### src/rtl/pp_final_adder_pipe.sv
// -----------------------------------------------------------------------------
// pp_final_adder_pipe
//
// Carry-propagate adder that follows the signed 8x8 Wallace-tree compressor.
// It adds the redundant sum and carry rows into the final two's-complement
// product, modulo 2^WIDTH. The add is split into two registered halves so that
// no cycle contains more than one half-width add:
//   stage 1 : low LO_W bits are added; the carry-out and both high halves are
//             registered.
//   stage 2 : high halves plus the registered carry form the upper result bits.
// Both sides use a valid/ready handshake. A slot is refilled in the same cycle
// that it drains, so the pipe sustains one result per cycle.
//
// Optional build macro: PP_FINAL_ADDER_ZERO_FLAG_EN
//   When defined, the block adds a registered prod_zero output. It is set when
//   the whole result is zero and it moves and holds together with prod.
// -----------------------------------------------------------------------------
module pp_final_adder_pipe #(
    parameter int WIDTH = 16,
    parameter int LO_W  = 8
) (
    input  logic             clk,
    input  logic             rstn,
    input  logic             in_valid,
    output logic             in_ready,
    input  logic [WIDTH-1:0] pp0,
    input  logic [WIDTH-1:0] pp1,
    output logic             out_valid,
    input  logic             out_ready,
    output logic [WIDTH-1:0] prod
`ifdef PP_FINAL_ADDER_ZERO_FLAG_EN
    ,
    output logic             prod_zero
`endif
);

    localparam int HI_W = WIDTH - LO_W;

    // Stage 1 registers: low-half sum, its carry-out, and both high halves.
    logic             s1_valid_q, s1_valid_d;
    logic             c1_q,       c1_d;
    logic [LO_W-1:0]  lo_q,       lo_d;
    logic [HI_W-1:0]  hi0_q,      hi0_d;
    logic [HI_W-1:0]  hi1_q,      hi1_d;

    // Stage 2 registers: the finished product.
    logic             s2_valid_q, s2_valid_d;
    logic [WIDTH-1:0] prod_q,     prod_d;
`ifdef PP_FINAL_ADDER_ZERO_FLAG_EN
    logic             zero_q,     zero_d;
`endif

    // Handshake and datapath intermediates.
    logic             adv1;
    logic             adv2;
    logic             accept;
    logic [LO_W:0]    lo_sum;
    logic [HI_W-1:0]  hi_sum;

    // Stall control: a stage may move when its successor is empty or moving.
    // in_ready depends only on state, out_ready and rstn, never on in_valid.
    always_comb begin
        adv2     = !s2_valid_q || out_ready;
        adv1     = !s1_valid_q || adv2;
        in_ready = adv1 && rstn;
        accept   = in_valid && in_ready;
    end

    // Half-width adders: low half with carry-out, high half with carry-in.
    // The high-half carry-out falls off the end, giving the modulo-2^WIDTH sum.
    always_comb begin
        lo_sum = {1'b0, pp0[LO_W-1:0]} + {1'b0, pp1[LO_W-1:0]};
        hi_sum = hi0_q + hi1_q + HI_W'(c1_q);
    end

    // Stage 1 next state: valid follows the input when the stage moves;
    // data loads only on an actual accept so it is never overwritten by junk.
    always_comb begin
        // NOTE: every variable gets a hold-value default first, so no path
        // through this block leaves an output unassigned and no latch is inferred.
        s1_valid_d = s1_valid_q;
        c1_d       = c1_q;
        lo_d       = lo_q;
        hi0_d      = hi0_q;
        hi1_d      = hi1_q;
        if (adv1) begin
            s1_valid_d = in_valid;
        end
        if (accept) begin
            {c1_d, lo_d} = lo_sum;
            hi0_d        = pp0[WIDTH-1:LO_W];
            hi1_d        = pp1[WIDTH-1:LO_W];
        end
    end

    // Stage 2 next state: when the output slot moves it takes stage 1's
    // contents, or becomes a bubble if stage 1 is empty; data holds otherwise.
    always_comb begin
        s2_valid_d = s2_valid_q;
        prod_d     = prod_q;
`ifdef PP_FINAL_ADDER_ZERO_FLAG_EN
        zero_d     = zero_q;
`endif
        if (adv2) begin
            s2_valid_d = s1_valid_q;
            if (s1_valid_q) begin
                prod_d = {hi_sum, lo_q};
`ifdef PP_FINAL_ADDER_ZERO_FLAG_EN
                zero_d = (hi_sum == '0) && (lo_q == '0);
`endif
            end
        end
    end

    // Pipeline registers with synchronous active-low reset that empties both
    // stages and clears all data, discarding anything in flight.
    always_ff @(posedge clk) begin
        // NOTE: non-blocking assignments make every register sample the
        // pre-edge values, so the two stages shift together without ordering races.
        if (!rstn) begin
            s1_valid_q <= 1'b0;
            c1_q       <= 1'b0;
            lo_q       <= '0;
            hi0_q      <= '0;
            hi1_q      <= '0;
            s2_valid_q <= 1'b0;
            prod_q     <= '0;
`ifdef PP_FINAL_ADDER_ZERO_FLAG_EN
            zero_q     <= 1'b0;
`endif
        end else begin
            s1_valid_q <= s1_valid_d;
            c1_q       <= c1_d;
            lo_q       <= lo_d;
            hi0_q      <= hi0_d;
            hi1_q      <= hi1_d;
            s2_valid_q <= s2_valid_d;
            prod_q     <= prod_d;
`ifdef PP_FINAL_ADDER_ZERO_FLAG_EN
            zero_q     <= zero_d;
`endif
        end
    end

    // Outputs come straight from stage 2 registers.
    always_comb begin
        out_valid = s2_valid_q;
        prod      = prod_q;
`ifdef PP_FINAL_ADDER_ZERO_FLAG_EN
        prod_zero = zero_q;
`endif
    end

endmodule

### config.mk
export PLATFORM = asap7
export DESIGN_NAME = pp_final_adder_pipe
export DESIGN_NICKNAME = d
export VERILOG_FILES = /design/src/rtl/pp_final_adder_pipe.sv
export SDC_FILE = /design/constraint.sdc
export NUM_CORES = 1
export LEC_CHECK = 0
export ABC_AREA = 1
export BUFFER_PORTS_ARGS = -buffer_cell BUFx3_ASAP7_75t_R
export CAP_MARGIN = 20
export CORE_MARGIN = 1
export CORE_UTILIZATION = 23
export CORNER = WC
export CTS_CLUSTER_DIAMETER = 20
export DETAILED_ROUTE_END_ITERATION = 7
export GPL_TIMING_DRIVEN = 0
export PLACE_DENSITY_LB_ADDON = 0.1
export SLEW_MARGIN = 30
export SYNTH_ARGS = -nofsm -noshare
export SYNTH_HDL_FRONTEND = slang
export SYNTH_SLANG_ARGS = --single-unit
export TNS_END_PERCENT = 30
### constraint.sdc
# times in ps, capacitances in fF
create_clock -name clk -period 655 [get_ports clk]
set_input_delay 0 -clock clk [delete_from_list [all_inputs] [get_ports clk]]
set_output_delay 0 -clock clk [all_outputs]
set_load 10 [all_outputs]
### asap7_excerpts/config.mk
# Some lines of asap7/config.mk
# A value set with ?= is a default, which the design's own settings replace.
export DONT_USE_CELLS          = *x1p*_ASAP7* *xp*_ASAP7*
export DONT_USE_CELLS          += SDF* ICG*
export IO_PLACER_H             ?= M4
export IO_PLACER_V             ?= M5
export MIN_ROUTING_LAYER       ?= M2
export MIN_CLK_ROUTING_LAYER   ?= M4
export MAX_ROUTING_LAYER       ?= M7
### asap7_excerpts/tech.lef
# Some lines of asap7/lef/asap7_tech_1x_201209.lef
LAYER M2
  TYPE ROUTING ;
  DIRECTION HORIZONTAL ;
  WIDTH 0.018 ;
  PITCH 0.045 0.036 ;
END M2
LAYER M3
  TYPE ROUTING ;
  DIRECTION VERTICAL ;
  PITCH 0.036 ;
  WIDTH 0.018 ;
END M3
LAYER M4
  TYPE ROUTING ;
  DIRECTION HORIZONTAL ;
  PITCH 0.048 ;
  WIDTH 0.024 ;
END M4
LAYER M5
  TYPE ROUTING ;
  DIRECTION VERTICAL ;
  PITCH 0.048 ;
  WIDTH 0.024 ;
END M5
LAYER M6
  TYPE ROUTING ;
  DIRECTION HORIZONTAL ;
  PITCH 0.064 ;
  WIDTH 0.032 ;
END M6
LAYER M7
  TYPE ROUTING ;
  DIRECTION VERTICAL ;
  PITCH 0.064 ;
  WIDTH 0.032 ;
  TYPE ROUTING ;
  DIRECTION VERTICAL ;
END M7
# Some lines of asap7/lef/asap7sc7p5t_28_R_1x_220121a.lef
SITE asap7sc7p5t
  CLASS CORE ;
  SIZE 0.054 BY 0.270 ;
END asap7sc7p5t
### asap7_excerpts/setRC.tcl
# Some lines of asap7/setRC.tcl
# Resistance in kohm and capacitance in fF, per um of wire. Final timing uses extracted values instead.
set_layer_rc -layer M2 -resistance 4.62311E-02 -capacitance 1.84542E-01
set_layer_rc -layer M3 -resistance 3.63251E-02 -capacitance 1.53955E-01
set_layer_rc -layer M4 -resistance 2.03083E-02 -capacitance 1.89434E-01
set_layer_rc -layer M5 -resistance 1.93005E-02 -capacitance 1.71593E-01
set_layer_rc -layer M6 -resistance 1.18619E-02 -capacitance 1.76146E-01
set_layer_rc -layer M7 -resistance 1.25311E-02 -capacitance 1.47030E-01
set_wire_rc -signal -resistance 3.23151E-02 -capacitance 1.73323E-01
set_wire_rc -clock -resistance 5.13971E-02 -capacitance 1.44549E-01
### asap7_excerpts/cells.lib
/* Excerpt of the cell library that the flow read, with its values unchanged. Cells: for some kinds
   of gate, the type with the most instances after synthesis (run 1). Some cells of the worst setup
   path after synthesis (run 1) are included. Delay tables are given for some arcs of that path, cut
   to the rows and columns near its slews and loads. Of an arc's conditions, only those that set its
   delay on the path are kept. All files have the units and conditions of the first. Everything else
   is left out. */
/* asap7/lib/NLDM/asap7sc7p5t_AO_RVT_SS_nldm_211120.lib.gz */
library (asap7sc7p5t_AO_RVT_SS_nldm_211120) {
  delay_model : table_lookup;
  capacitive_load_unit (1,ff);
  leakage_power_unit : "1pW";
  time_unit : "1ps";
  voltage_unit : "1V";
  nom_temperature : 100;
  nom_voltage : 0.63;
  operating_conditions (PVT_0P63V_100C) {
    process : 1;
    temperature : 100;
    voltage : 0.63;
  }
  lu_table_template (delay_template_7x7_x1) {
    variable_1 : input_net_transition;
    variable_2 : total_output_net_capacitance;
  }
  cell (AOI21x1_ASAP7_75t_R) {
    area : 0.11664;
    leakage_power () {
      value : 1808.77;
    }
    pin (Y) {
      direction : output;
      function : "(!A1 * !B) + (!A2 * !B)";
      max_capacitance : 23.04;
      timing () {
        related_pin : "A2";
        timing_sense : negative_unate;
        timing_type : combinational;
        cell_fall (delay_template_7x7_x1) {
          index_1 ("20, 40");
          index_2 ("1.44, 2.88");
          values ( \
            "18.0327, 24.4116", \
            "22.541, 29.6529" \
          );
        }
      }
    }
    pin (A1) {
      direction : input;
      capacitance : 1.02945;
      rise_capacitance : 1.02081;
      fall_capacitance : 1.02945;
    }
    pin (A2) {
      direction : input;
      capacitance : 0.885352;
      rise_capacitance : 0.885352;
      fall_capacitance : 0.883103;
    }
    pin (B) {
      direction : input;
      capacitance : 1.06635;
      rise_capacitance : 1.06635;
      fall_capacitance : 1.06424;
    }
  }
}
/* asap7/lib/NLDM/asap7sc7p5t_INVBUF_RVT_SS_nldm_220122.lib.gz */
library (asap7sc7p5t_INVBUF_RVT_SS_nldm_211120) {
  lu_table_template (delay_template_7x7_x1) {
    variable_1 : input_net_transition;
    variable_2 : total_output_net_capacitance;
  }
  cell (INVx1_ASAP7_75t_R) {
    area : 0.04374;
    leakage_power () {
      value : 707.158;
    }
    pin (Y) {
      direction : output;
      function : "!A";
      max_capacitance : 46.08;
      timing () {
        related_pin : "A";
        timing_sense : negative_unate;
        timing_type : combinational;
        cell_fall (delay_template_7x7_x1) {
          index_1 ("10, 20, 40, 80");
          index_2 ("1.44, 2.88, 5.76");
          values ( \
            "13.475, 20.5114, 34.4091", \
            "17.2632, 24.2587, 38.2193", \
            "23.5335, 31.9242, 45.8725", \
            "32.2549, 44.0278, 61.344" \
          );
        }
      }
    }
    pin (A) {
      direction : input;
      capacitance : 0.578766;
      rise_capacitance : 0.578766;
      fall_capacitance : 0.578112;
    }
  }
}
/* asap7/lib/NLDM/asap7sc7p5t_OA_RVT_SS_nldm_211120.lib.gz */
library (asap7sc7p5t_OA_RVT_SS_nldm_211120) {
  lu_table_template (delay_template_7x7_x1) {
    variable_1 : input_net_transition;
    variable_2 : total_output_net_capacitance;
  }
  cell (OA21x2_ASAP7_75t_R) {
    area : 0.10206;
    pin (Y) {
      direction : output;
      function : "(A1 * B) + (A2 * B)";
      max_capacitance : 92.16;
      timing () {
        related_pin : "A1";
        timing_sense : positive_unate;
        timing_type : combinational;
        cell_rise (delay_template_7x7_x1) {
          index_1 ("10, 20, 40");
          index_2 ("1.44, 2.88");
          values ( \
            "31.7284, 37.5386", \
            "35.1807, 40.9632", \
            "41.7221, 47.4843" \
          );
        }
      }
    }
    pin (A1) {
      direction : input;
      capacitance : 0.513005;
      rise_capacitance : 0.508331;
      fall_capacitance : 0.513005;
    }
    pin (A2) {
      direction : input;
      capacitance : 0.542924;
      rise_capacitance : 0.542924;
      fall_capacitance : 0.542145;
    }
    pin (B) {
      direction : input;
      capacitance : 0.531608;
      rise_capacitance : 0.531608;
      fall_capacitance : 0.525547;
    }
  }
}
/* asap7/lib/NLDM/asap7sc7p5t_SEQ_RVT_SS_nldm_220123.lib */
library (asap7sc7p5t_SEQ_RVT_SS_nldm_220123) {
  lu_table_template (delay_template_7x7) {
    variable_1 : input_net_transition;
    variable_2 : total_output_net_capacitance;
  }
  cell (DFFHQNx1_ASAP7_75t_R) {
    area : 0.2916;
    leakage_power () {
      value : 3148.24;
    }
    pin (QN) {
      direction : output;
      function : "IQN";
      max_capacitance : 46.08;
      timing () {
        related_pin : "CLK";
        timing_sense : non_unate;
        timing_type : rising_edge;
        cell_rise (delay_template_7x7) {
          index_1 ("5, 10");
          index_2 ("0.72, 1.44, 2.88");
          values ( \
            "68.8935, 76.5347, 89.0468", \
            "70.7005, 78.3365, 90.8545" \
          );
        }
      }
    }
    pin (CLK) {
      direction : input;
      capacitance : 0.446638;
      rise_capacitance : 0.446567;
      fall_capacitance : 0.446638;
    }
    pin (D) {
      direction : input;
      capacitance : 0.524726;
      rise_capacitance : 0.524726;
      fall_capacitance : 0.518657;
    }
    ff (IQN,IQNN) {
      clocked_on : "CLK";
      next_state : "!D";
    }
  }
}
/* asap7/lib/NLDM/asap7sc7p5t_SIMPLE_RVT_SS_nldm_211120.lib.gz */
library (asap7sc7p5t_SIMPLE_RVT_SS_nldm_211120) {
  lu_table_template (delay_template_7x7_x1) {
    variable_1 : input_net_transition;
    variable_2 : total_output_net_capacitance;
  }
  cell (FAx1_ASAP7_75t_R) {
    area : 0.20412;
    pin (CON) {
      direction : output;
      function : "(!A * !B) + (!A * !CI) + (!B * !CI)";
      max_capacitance : 46.08;
      timing () {
        related_pin : "A";
        timing_sense : negative_unate;
        timing_type : combinational;
        when : "(B * !CI)";
        cell_rise (delay_template_7x7_x1) {
          index_1 ("10, 20, 40");
          index_2 ("0.72, 1.44");
          values ( \
            "30.7195, 40.033", \
            "33.7142, 43.0608", \
            "39.079, 48.4331" \
          );
        }
      }
    }
    pin (SN) {
      direction : output;
      function : "(A * B * !CI) + (A * !B * CI) + (!A * B * CI) + (!A * !B * !CI)";
      max_capacitance : 46.08;
    }
    pin (A) {
      direction : input;
      capacitance : 1.68142;
      rise_capacitance : 1.68142;
      fall_capacitance : 1.67812;
    }
    pin (B) {
      direction : input;
      capacitance : 1.83977;
      rise_capacitance : 1.83875;
      fall_capacitance : 1.83977;
    }
    pin (CI) {
      direction : input;
      capacitance : 1.3961;
      rise_capacitance : 1.3915;
      fall_capacitance : 1.3961;
    }
  }
  cell (NAND2x1_ASAP7_75t_R) {
    area : 0.08748;
    leakage_power () {
      value : 1019.9;
    }
    pin (Y) {
      direction : output;
      function : "(!A) + (!B)";
      max_capacitance : 46.08;
      timing () {
        related_pin : "A";
        timing_sense : negative_unate;
        timing_type : combinational;
        cell_rise (delay_template_7x7_x1) {
          index_1 ("20, 40");
          index_2 ("0.72, 1.44");
          values ( \
            "20.3222, 25.1208", \
            "27.0473, 32.5429" \
          );
        }
      }
    }
    pin (A) {
      direction : input;
      capacitance : 0.924899;
      rise_capacitance : 0.924899;
      fall_capacitance : 0.89242;
    }
    pin (B) {
      direction : input;
      capacitance : 0.924444;
      rise_capacitance : 0.924352;
      fall_capacitance : 0.924444;
    }
  }
}
* The excerpt's cells in the synthesized netlist (run 1)
** Cells by type
- DFFHQNx1 :: number 43, area of all instances 12.539 sq um
- INVx1 :: number 38, area of all instances 1.662 sq um
- AOI21x1 :: number 33, area of all instances 3.849 sq um
- NAND2x1 :: number 25, area of all instances 2.187 sq um
- OA21x2 :: number 15, area of all instances 1.531 sq um
- FAx1 :: number 4, area of all instances 0.816 sq um
- types not in the excerpt (21) :: number 124, area of all instances 13.268 sq um
- all cells :: number 282, area of all instances 35.852 sq um

* Worst setup path after synthesis (run 1), arc by arc
Ideal clock, no wire load.
** Start of the path
- Kind :: register to register
- Launch clock arrival :: 0.0 ps
** Arcs
- DFFHQNx1 :: timing arc CLK->QN, transitions rise->rise, input transition 0.0 ps, fanout 2, output load 1.09 fF, arc delay 71.0 ps, arrival at the output 71.0 ps
- INVx1 :: timing arc A->Y, transitions rise->fall, input transition 33.7 ps, fanout 1, output load 1.68 fF, arc delay 22.9 ps, arrival at the output 93.8 ps
- FAx1 :: timing arc A->CON, transitions fall->rise, input transition 24.6 ps, fanout 1, output load 0.58 fF, arc delay 33.1 ps, arrival at the output 127.0 ps
- INVx1 :: timing arc A->Y, transitions rise->fall, input transition 52.2 ps, fanout 3, output load 2.82 fF, arc delay 35.2 ps, arrival at the output 162.2 ps
- FAx1 :: timing arc CI->CON, transitions fall->rise, input transition 39.1 ps, fanout 1, output load 0.58 fF, arc delay 36.0 ps, arrival at the output 198.2 ps
- INVx1 :: timing arc A->Y, transitions rise->fall, input transition 55.1 ps, fanout 2, output load 1.79 fF, arc delay 29.1 ps, arrival at the output 227.4 ps
- NAND2x1 :: timing arc A->Y, transitions fall->rise, input transition 30.9 ps, fanout 1, output load 0.89 fF, arc delay 25.2 ps, arrival at the output 252.6 ps
- AOI21x1 :: timing arc A2->Y, transitions rise->fall, input transition 27.3 ps, fanout 2, output load 1.73 fF, arc delay 21.0 ps, arrival at the output 273.6 ps
- XOR2x2 :: timing arc A->Y, transitions fall->rise, input transition 27.7 ps, fanout 1, output load 0.51 fF, arc delay 51.0 ps, arrival at the output 324.6 ps
- OA21x2 :: timing arc A1->Y, transitions rise->rise, input transition 13.8 ps, fanout 1, output load 0.52 fF, arc delay 29.3 ps, arrival at the output 353.9 ps
** End of the path
- Arrival time :: 353.9 ps
- Required time :: 626.4 ps
- Slack :: 272.5 ps

==> run metrics, run 1 <==
H-tree depth 2; clk root buf BUFx4; port bufs 53; die height 14.5 um; Post-CTS Setup Repair Bufs 0; setup ws final 253 ps; Pins Over Slew Limit 0; CTS tree built; Worst path slowest cell DFFHQNx1; setup TNS 0 ps; Net Count, Synth 322; R2R Path End prod[12]; DR WL M3 272 um; Initial Util 0.238; Via-to-Cell Ratio about 5.1; Worst Hold Class primary input to register; Worst EP required 719 ps; num rows 45; vias 2476; WS Path Type register to register; largest stage delay on the critical path approximately 85 ps; antenna cells 0; Clock Skew 5.27 ps; Hold EP c1_q; Fill cells 786; f_max 2.49 GHz; P per Cell Area 3590 nW/um^2; Yosys cell types 27; Starting DRT DRC Count 36; CP Launch Type register; Post-Route WL 693 um; Crit. End Element register; 1st-pass router iterations 2; wire length per cell 1.43 um; GRT Total Usage 0.0432; pre-CTS setup slack 251 ps; critical-path cell list INVx1 -> FAx1 -> INVx1 -> FAx1 -> INVx1 -> NAND2x1 -> AOI21x1 -> XOR2x2 -> OA21x2; Syn. warnings 1; Reg2Reg Depth 9; r2r setup slk around 250 ps; Mean Syn Cell Area 0.127 sq um; Max IR drop VDD 1030 uV; Core Box Area 151 sq um; fraction of layout cells with a size suffix above 1 0.494; fin cells approximately 480; Period Utilization, post-route 0.614; DR WL M4 a little over 40 um; largest net degree at the start of global routing 14; critical path arrival 466 ps; CTS clk-pin slew, worst paths 36 ps; vias in the first global route 2540; die area 210 sq um; detailed placer's ending HPWL between 500 and 600 um; Seq/Total Area, Yosys 0.350; overall power 0.172 mW; Tightest Pin Transition 84.8 ps; Skew-Pair Late Insertion Delay 82 ps; r2r startpoint c1_q; Die X 14.5 um; Nets 432; Routability Congestion 0.506; Worst Hold Path Cells 5; max-cap viol count 0; HP Start pp1[7]; Seq cells post-synth 43; leak pwr 585 nW; Layout area overhead 33.8%; clk buf depth 2; Syn Inst Count between 200 and 300; Remaining DRCs 0; Post-DRT Antenna Nets 0; I/O pin cnt 54; total grt overflow 0; clock sinks 43; Cells after DPL 425; Final setup violation count 0; Hold Fails Final Rpt 0; fin crit period 402 ps; hold_ws 2.83 ps; largest fanout on the critical path 3; status completed; total CTS buffers 5; Slew headroom 0.735; RSZ-0062 raised after global routing no; mapped cell area 35.9 sq um; M2 WL 340 um; cell mode on critical path INVx1; first-pass GRT wire length 1160 um
[worst max-delay path, delay by kind of cell (launching register included)]
kind,cells,cell delay [ps]
xor gates and xnor gates,1,53
AOI/OAI and AO/OA,2,53
and+or+nand+nor,1,28
DFF,1,85
buffers and inverters,3,92
adders and majority gates,2,72
[synthesized netlist by cell type]
master,count,area share
AND2x2,5,0.012
BUFx3,6,0.015
OA21x2,15,0.043
NOR2x1,18,0.044
BUFx4f,1,0.0033
AOI211x1,1,0.0049
NAND2x2,1,0.0041
NAND3x1,3,0.013
AOI21x1,33,0.11
DFFHQNx1,43,0.35
INVx2,2,0.0033
XNOR2x2,5,0.022
OA211x2,12,0.039
NOR2x2,1,0.0041
AND3x1,4,0.0098
BUFx6f,1,0.0041
BUFx12f,2,0.015
INVx1,38,0.046
BUFx2,13,0.026
OR2x2,4,0.0098
FAx1,4,0.023
NAND2x1,25,0.061
OAI21x1,5,0.016
INVx3,1,0.0020
AO21x2,1,0.0028
XOR2x2,13,0.058
AO21x1,25,0.061
[layout by cell type (no fill, tap or decap), drive strengths merged]
| cell | count |
|---|---|
| AND2 | 5 |
| OR2 | 4 |
| OA21 | 15 |
| OA211 | 12 |
| INV | 41 |
| OAI21 | 5 |
| AOI211 | 1 |
| XOR2 | 13 |
| AOI21 | 33 |
| BUF | 134 |
| DFFHQN | 43 |
| AND3 | 4 |
| NAND2 | 26 |
| FA | 4 |
| NOR2 | 19 |
| AO21 | 26 |
| NAND3 | 3 |
| XNOR2 | 5 |
[what timing repair did]
item,CTS,global route
gates resized for setup,0,0
hold endpoints to repair,24,0
hold buffers,50,0
[layout make-up]
cell class | instances | area (sq um) | area share
tap | 90 | 2.62 | 0.0547
clock buffer | 8 | 1.22 | 0.0255
buffer | 23 | 2.26 | 0.0471
sequential | 43 | 12.5 | 0.261
multi-input combinational | 175 | 19.2 | 0.400
inverter | 41 | 1.85 | 0.0386
timing repair buffer | 103 | 8.28 | 0.173
[worst max-delay path by stage]
stage | startpoint | to
after floorplan | c1_q | prod[12]
after global placement | c1_q | prod[12]
after detailed placement | c1_q | prod[12]
after CTS | c1_q | prod[12]
after global routing | c1_q | prod[12]
final | c1_q | prod[12]
[metrics by stage]
| stage | cell area, sq um | util |
|---|---|---|
| 2_1_floorplan | 35.9 | - |
| 3_3_place_gp | 43.1 | 0.286 |
| 3_5_place_dp | 43.1 | 0.286 |
| 4_1_cts | 48.0 | 0.318 |
| 5_1_grt | 48.0 | 0.318 |
| 6_report | 48.0 | 0.318 |
[state kept, by name, summed over array words and instances, names as in the netlist]
register and count:
prod 16, hi0_q 8, hi1_q 8, lo_q 8
c1_q 1, out_valid 1, s1_valid_q 1
[power by group]
part	total, mW	switching (mW)	internal, mW
clock network	0.0494	0.0205	0.0289
logic	0.0528	0.0266	0.0258
registers	0.0701	0.00331	0.0666
[per-layer routing]
layer  vias to the layer above  part of all wire  global-route usage
M1                        1106                 -                   -
M2                        1270              0.49               0.107
M3                          72              0.39              0.0713
M4                          28             0.059              0.0164
M5                           0             0.055              0.0193
M6                           0                 0                   0
M7                           -                 0                   0
[kinds of logic after synthesis]
| kind of cell | after synthesis | share of synthesized area |
|---|---|---|
| AOI/OAI and AO/OA | 92 | 0.274 |
| buffers and inverters | 64 | 0.115 |
| and+or+nand+nor | 61 | 0.158 |
| DFF | 43 | 0.350 |
| xor gates and xnor gates | 18 | 0.0805 |
| adders and majority gates | 4 | 0.0228 |
(Power assumes the default switching activity.)
==> run 2, diff against run 1 <==
==> constraint.sdc (replaced) <==
# times in ps, capacitances in fF
create_clock -name clk -period 330 [get_ports clk]
set_input_delay 0 -clock clk [delete_from_list [all_inputs] [get_ports clk]]
set_output_delay 0 -clock clk [all_outputs]
set_load 10 [all_outputs]
==> run metrics, run 2 (same netlist as run 1, synthesis figures left out) <==
Hold Fails Final Rpt 0; setup ws final -60.7 ps; Post-Route WL 709 um; fin crit period approximately 400 ps; Core Box Area between 150 and 200 sq um; largest fanout on the critical path 3; vias 2545; area of the multi-input gates 19.2 sq um; detailed placer's ending HPWL 566 um; Remaining DRCs 0; P per Cell Area roughly 6800 nW/um^2; Hold EP lo_q[6]; Worst path slowest cell DFFHQNx1; wire length per cell ~1.4 um; commonest cells after routing, fill and taps aside 64 x BUFx2, 64 x BUFx3, 43 x DFFHQNx1; setup TNS -885 ps; first-pass GRT wire length 1190 um; die height 14.5 um; Die X 14.5 um; clk buf depth 2; fraction of layout cells with a size suffix above 1 0.511; port bufs 53; I/O pin cnt 54; vias in the first global route between 2000 and 3000; Worst Hold Path Cells 4; Skew-Pair Late Insertion Delay 83 ps; total grt overflow 0; max-cap viol count 0; Layout area overhead 37.4%; Via-to-Cell Ratio 5.16; Period Utilization, post-route 1.18; Reg2Reg Depth 9; CTS tree built; r2r setup slk -61 ps; f_max 2.56 GHz; Area after DPL 43.2 sq um; leak pwr 612 nW; WS Path Type register to register; Nets 443; critical path arrival approximately 460 ps; Logic pwr share 0.323; Final setup violation count 33; Fill cells around 790; Crit. End Element register; largest stage delay on the critical path around 85 ps; Largest register FFs 16; RSZ-0062 raised after global routing yes; Post-DRT Antenna Nets 0; num rows 45; FF+latch area 12.5 sq um; Sw Ratio 0.303; Routability Congestion 0.508; Reg power frac 0.416; Sw Pwr 0.101 mW; Design Area, Final between 40 and 50 sq um; Worst EP required 395 ps; clock sinks 43; CP Launch Type register; clock group share of total power 0.262; GRT Total Usage 0.0441; H-tree depth 2; Clock Skew 5.56 ps; total CTS buffers 5; cell internal pwr 0.233 mW; Pins Over Slew Limit 0; die area 210 sq um; HP Start pp0[6]; Max IR drop VDD roughly 1800 uV; R2R Path End prod[12]; Worst Hold Class primary input to register; largest net degree at the start of global routing 14; status finished with violations; r2r startpoint hi0_q[0]; Slew headroom 0.733; Initial Util 0.238; clk root buf BUFx4; critical-path cell list INVx2 -> FAx1 -> INVx1 -> FAx1 -> INVx1 -> NAND2x1 -> AOI21x1 -> XOR2x2 -> OA21x2; Tightest Pin Transition 85.4 ps; antenna cells 0; CTS clk-pin slew, worst paths 39 ps; 1st-pass router iterations 2; failing checks negative setup slack; Starting DRT DRC Count 35
[run 2: changes by cell type in the layout (fill, tap and decap cells not counted), sizes merged]
cell	before	now
BUF	134	143
INV	41	42
[run 2: layer usage]
metal / routed length [um] / up-vias / part of all wire / track usage
M3: 283 / 77 / 0.40 / 0.0755
M1: - / 1126 / - / -
M7: 0 / - / 0 / 0
M6: 0 / 0 / 0 / 0
M2: 349 / 1312 / 0.49 / 0.108
M5: 38 / 0 / 0.054 / 0.0200
M4: 37 / 30 / 0.052 / 0.0140
[run 2: worst max-delay path, delay by kind of cell (launching register included)]
| family | cells | cell delay (ps) |
|---|---|---|
| AND/OR/NAND/NOR | 1 | 22 |
| XOR/XNOR | 1 | 53 |
| flip-flops | 1 | 85 |
| adder cells (fa/ha/maj) | 2 | 76 |
| buffers and inverters | 3 | 83 |
| AO/OA/AOI/OAI | 2 | 52 |
[run 2: power by group through the flow]
| stage | registers, mW | clock network (mW) | logic [mW] |
|---|---|---|---|
| 4_1_cts | 0.139 | 0.0893 | 0.109 |
| 6_report | 0.139 | 0.0875 | 0.108 |
| 5_1_grt | 0.140 | 0.0926 | 0.114 |
| 3_5_place_dp | 0.144 | 0 | 0.0963 |
| 3_3_place_gp | 0.144 | 0 | 0.0962 |
| 2_1_floorplan | 0.143 | 0 | 0.0749 |
[run 2: worst max path at each step]
stage	cells past startpoint	startpoint	slack, ps	to
final	9	hi0_q[0]	-61	prod[12]
after global routing	9	hi0_q[0]	-84	prod[12]
after CTS	9	hi0_q[0]	-62	prod[12]
after detailed placement	9	c1_q	-72	prod[12]
after global placement	9	c1_q	-70	prod[12]
after floorplan	9	hi0_q[0]	-48	prod[12]
[run 2: layout make-up]
type                            instances  share of cell area
Sequential cell                        43               0.255
Buffer                                 23              0.0494
Timing Repair Buffer                  114               0.193
Clock inverter                          1             0.00148
Tap cell                               90              0.0533
Inverter                               41              0.0397
Clock buffer                            6              0.0192
Multi-Input combinational cell        175               0.390
[run 2: stage by stage]
stage | setup WS, ps | std cells | hold WS, ps | power [mW] | utilization
6_report | -60.7 | 493 | 3.90 | 0.335 | 0.326
5_1_grt | -83.5 | 493 | 4.87 | 0.346 | 0.326
4_1_cts | -62.4 | 492 | 3.48 | 0.338 | 0.326
3_5_place_dp | -71.7 | 425 | 38.1 | 0.240 | 0.286
3_3_place_gp | -70.5 | 425 | 37.8 | 0.240 | 0.286
2_1_floorplan | -48.5 | 282 | 12.7 | 0.218 | -
[run 2: timing repair]
| item | 4_1_cts | 5_1_grt |
|---|---|---|
| hold buffers | 51 | 0 |
| endpoints found under the setup margin | 40 | 41 |
| setup buffers | 6 | 0 |
| hold endpoints to repair | 24 | 0 |
| gates cloned | 3 | 1 |
| resized for setup | 21 | 2 |
| pin swaps | 24 | 12 |
==> run 3, diff against run 2 <==
--- a/config.mk
+++ b/config.mk
@@ -8,6 +8,7 @@
 export ABC_AREA = 1
 export BUFFER_PORTS_ARGS = -buffer_cell BUFx3_ASAP7_75t_R
 export CAP_MARGIN = 20
+export CORE_ASPECT_RATIO = 1.2
 export CORE_MARGIN = 1
 export CORE_UTILIZATION = 23
 export CORNER = WC
==> run metrics, run 3 (same netlist as run 1, synthesis figures left out) <==
status finished with violations; failing checks negative setup slack; Largest register FFs 16; antenna cells 0; Starting DRT DRC Count 38; total CTS buffers 5; Remaining DRCs 0; largest stage delay on the critical path 85 ps; setup ws final -54.7 ps; R2R Path End prod[11]; commonest cells after routing, fill and taps aside 67 x BUFx2, 63 x BUFx3, 43 x DFFHQNx1; vias 2534; setup TNS -732 ps; vias in the first global route 2609; CTS clk-pin slew, worst paths ~37 ps; clk root buf BUFx4; clock group share of total power 0.215; clk buf depth 2; fraction of layout cells with a size suffix above 1 0.515; Clock Skew roughly 5.6 ps; cell internal pwr 0.212 mW; Sw Pwr 0.101 mW; first-pass GRT wire length 1190 um; Nets ~440; area of the multi-input gates 19.2 sq um; Fill cells 778; largest net degree at the start of global routing 14; GRT Total Usage 0.0443; Crit. End Element register; Initial Util 0.234; die area 210 sq um; Max IR drop VDD 2090 uV; r2r setup slk -55 ps; commonest non-fill, non-tap cell in the layout BUFx2; die height 15.7 um; Core Box Area 153 sq um; WS Path Type register to register; critical-path cell list INVx1 -> FAx1 -> INVx1 -> BUFx3 -> BUFx3 -> AOI21x1 -> AOI21x1 -> XOR2x2 -> OA21x2; pre-CTS setup slack -69.4 ps; CP Launch Type register; Period Utilization, post-route 1.17; Buf/Inv on CP 4; overall power 0.313 mW; r2r startpoint c1_q; leak pwr 597 nW; Logic pwr share 0.342; P per Cell Area 6400 nW/um^2; max-cap viol count 0; clock sinks 43; Hold EP lo_q[6]; Slew headroom 0.753; Final setup violation count 32; wire length per cell 1.40 um; largest fanout on the critical path 3; Via-to-Cell Ratio 5.03; Pins Over Slew Limit 0; 1st-pass router iterations 2; I/O pin cnt between 50 and 60; Routability Congestion 0.526; Reg power frac 0.443; Layout area overhead 36.7%; Worst path slowest cell DFFHQNx1; Tightest Pin Transition 79.0 ps; Reg2Reg Depth 9; Sw Ratio 0.323; top cell family by delay on the critical path buffers and inverters; port bufs 53; detailed placer's ending HPWL 556 um; Die X 13.4 um; fin util 0.320; RSZ-0062 raised after global routing yes; CTS tree built; Skew-Pair Late Insertion Delay approximately 83 ps; FF+latch area 12.5 sq um; Worst Hold Path Cells 4; num rows 50; fin crit period roughly 380 ps; HP Start pp0[6]; Post-Route WL 705 um; f_max 2.60 GHz; critical path arrival between 400 and 500 ps; Worst Hold Class primary input to register; Hold Fails Final Rpt 0; Worst EP required 396 ps; total grt overflow 0; H-tree depth 2; Post-DRT Antenna Nets 0
[run 3: changes by cell type in the layout (fill, tap and decap cells not counted), sizes merged]
cell	delta
INV	+1
[run 3: routing by layer]
metal	up-vias	wire, um	track usage
M1	1128	-	-
M2	1293	322	0.102
M3	83	309	0.0817
M4	30	37	0.0146
M5	0	36	0.0188
M6	0	0	0
M7	-	0	0
[run 3: power groups by stage]
stage / Combinational [mW] / Clock, mW / Sequential, mW
after CTS: 0.108 / 0.0704 / 0.139
after floorplan: 0.0749 / 0 / 0.143
after global routing: 0.113 / 0.0738 / 0.140
final: 0.107 / 0.0673 / 0.139
after detailed placement: 0.0962 / 0 / 0.144
after global placement: 0.0960 / 0 / 0.144
[run 3: repair_timing]
action | CTS | global route
hold endpoints to repair | 25 | 0
pin swaps | 11 | 1
endpoints found under the setup margin | 40 | 39
setup buffers | 8 | 1
cloned | 3 | 0
hold buffers | 49 | 0
gates resized for setup | 14 | 1
[run 3: stage by stage]
stage | area [sq um] | hold WS, ps | cells
3_5_place_dp | 43.5 | 37.0 | 435
3_3_place_gp | 43.5 | 37.3 | 435
6_report | 49.0 | 3.66 | 504
4_1_cts | 48.9 | 2.28 | 503
5_1_grt | 49.0 | 2.11 | 504
2_1_floorplan | 35.9 | 12.7 | 282
[run 3: worst max-delay path by stage]
stage | end | cells past startpoint | slack [ps] | start
final | prod[11] | 9 | -55 | c1_q
after global routing | prod[12] | 9 | -77 | hi0_q[0]
after CTS | prod[12] | 9 | -55 | c1_q
after detailed placement | prod[12] | 9 | -69 | c1_q
after global placement | prod[12] | 9 | -71 | c1_q
after floorplan | prod[12] | 9 | -48 | hi0_q[0]
[run 3: tightest hold or removal path, cell delays in order]
cell,delay [ps]
BUFx3,22
XNOR2x2,38
XOR2x2,36
AOI21x1,13
[run 3: final cells by class]
class,instances,share of cell area
Multi-Input combinational cell,175,0.392
Sequential cell,43,0.256
Timing Repair Buffer,114,0.190
Tap cell,100,0.0595
Buffer,23,0.0485
Inverter,41,0.0396
Clock buffer,6,0.0119
Clock inverter,2,0.00297
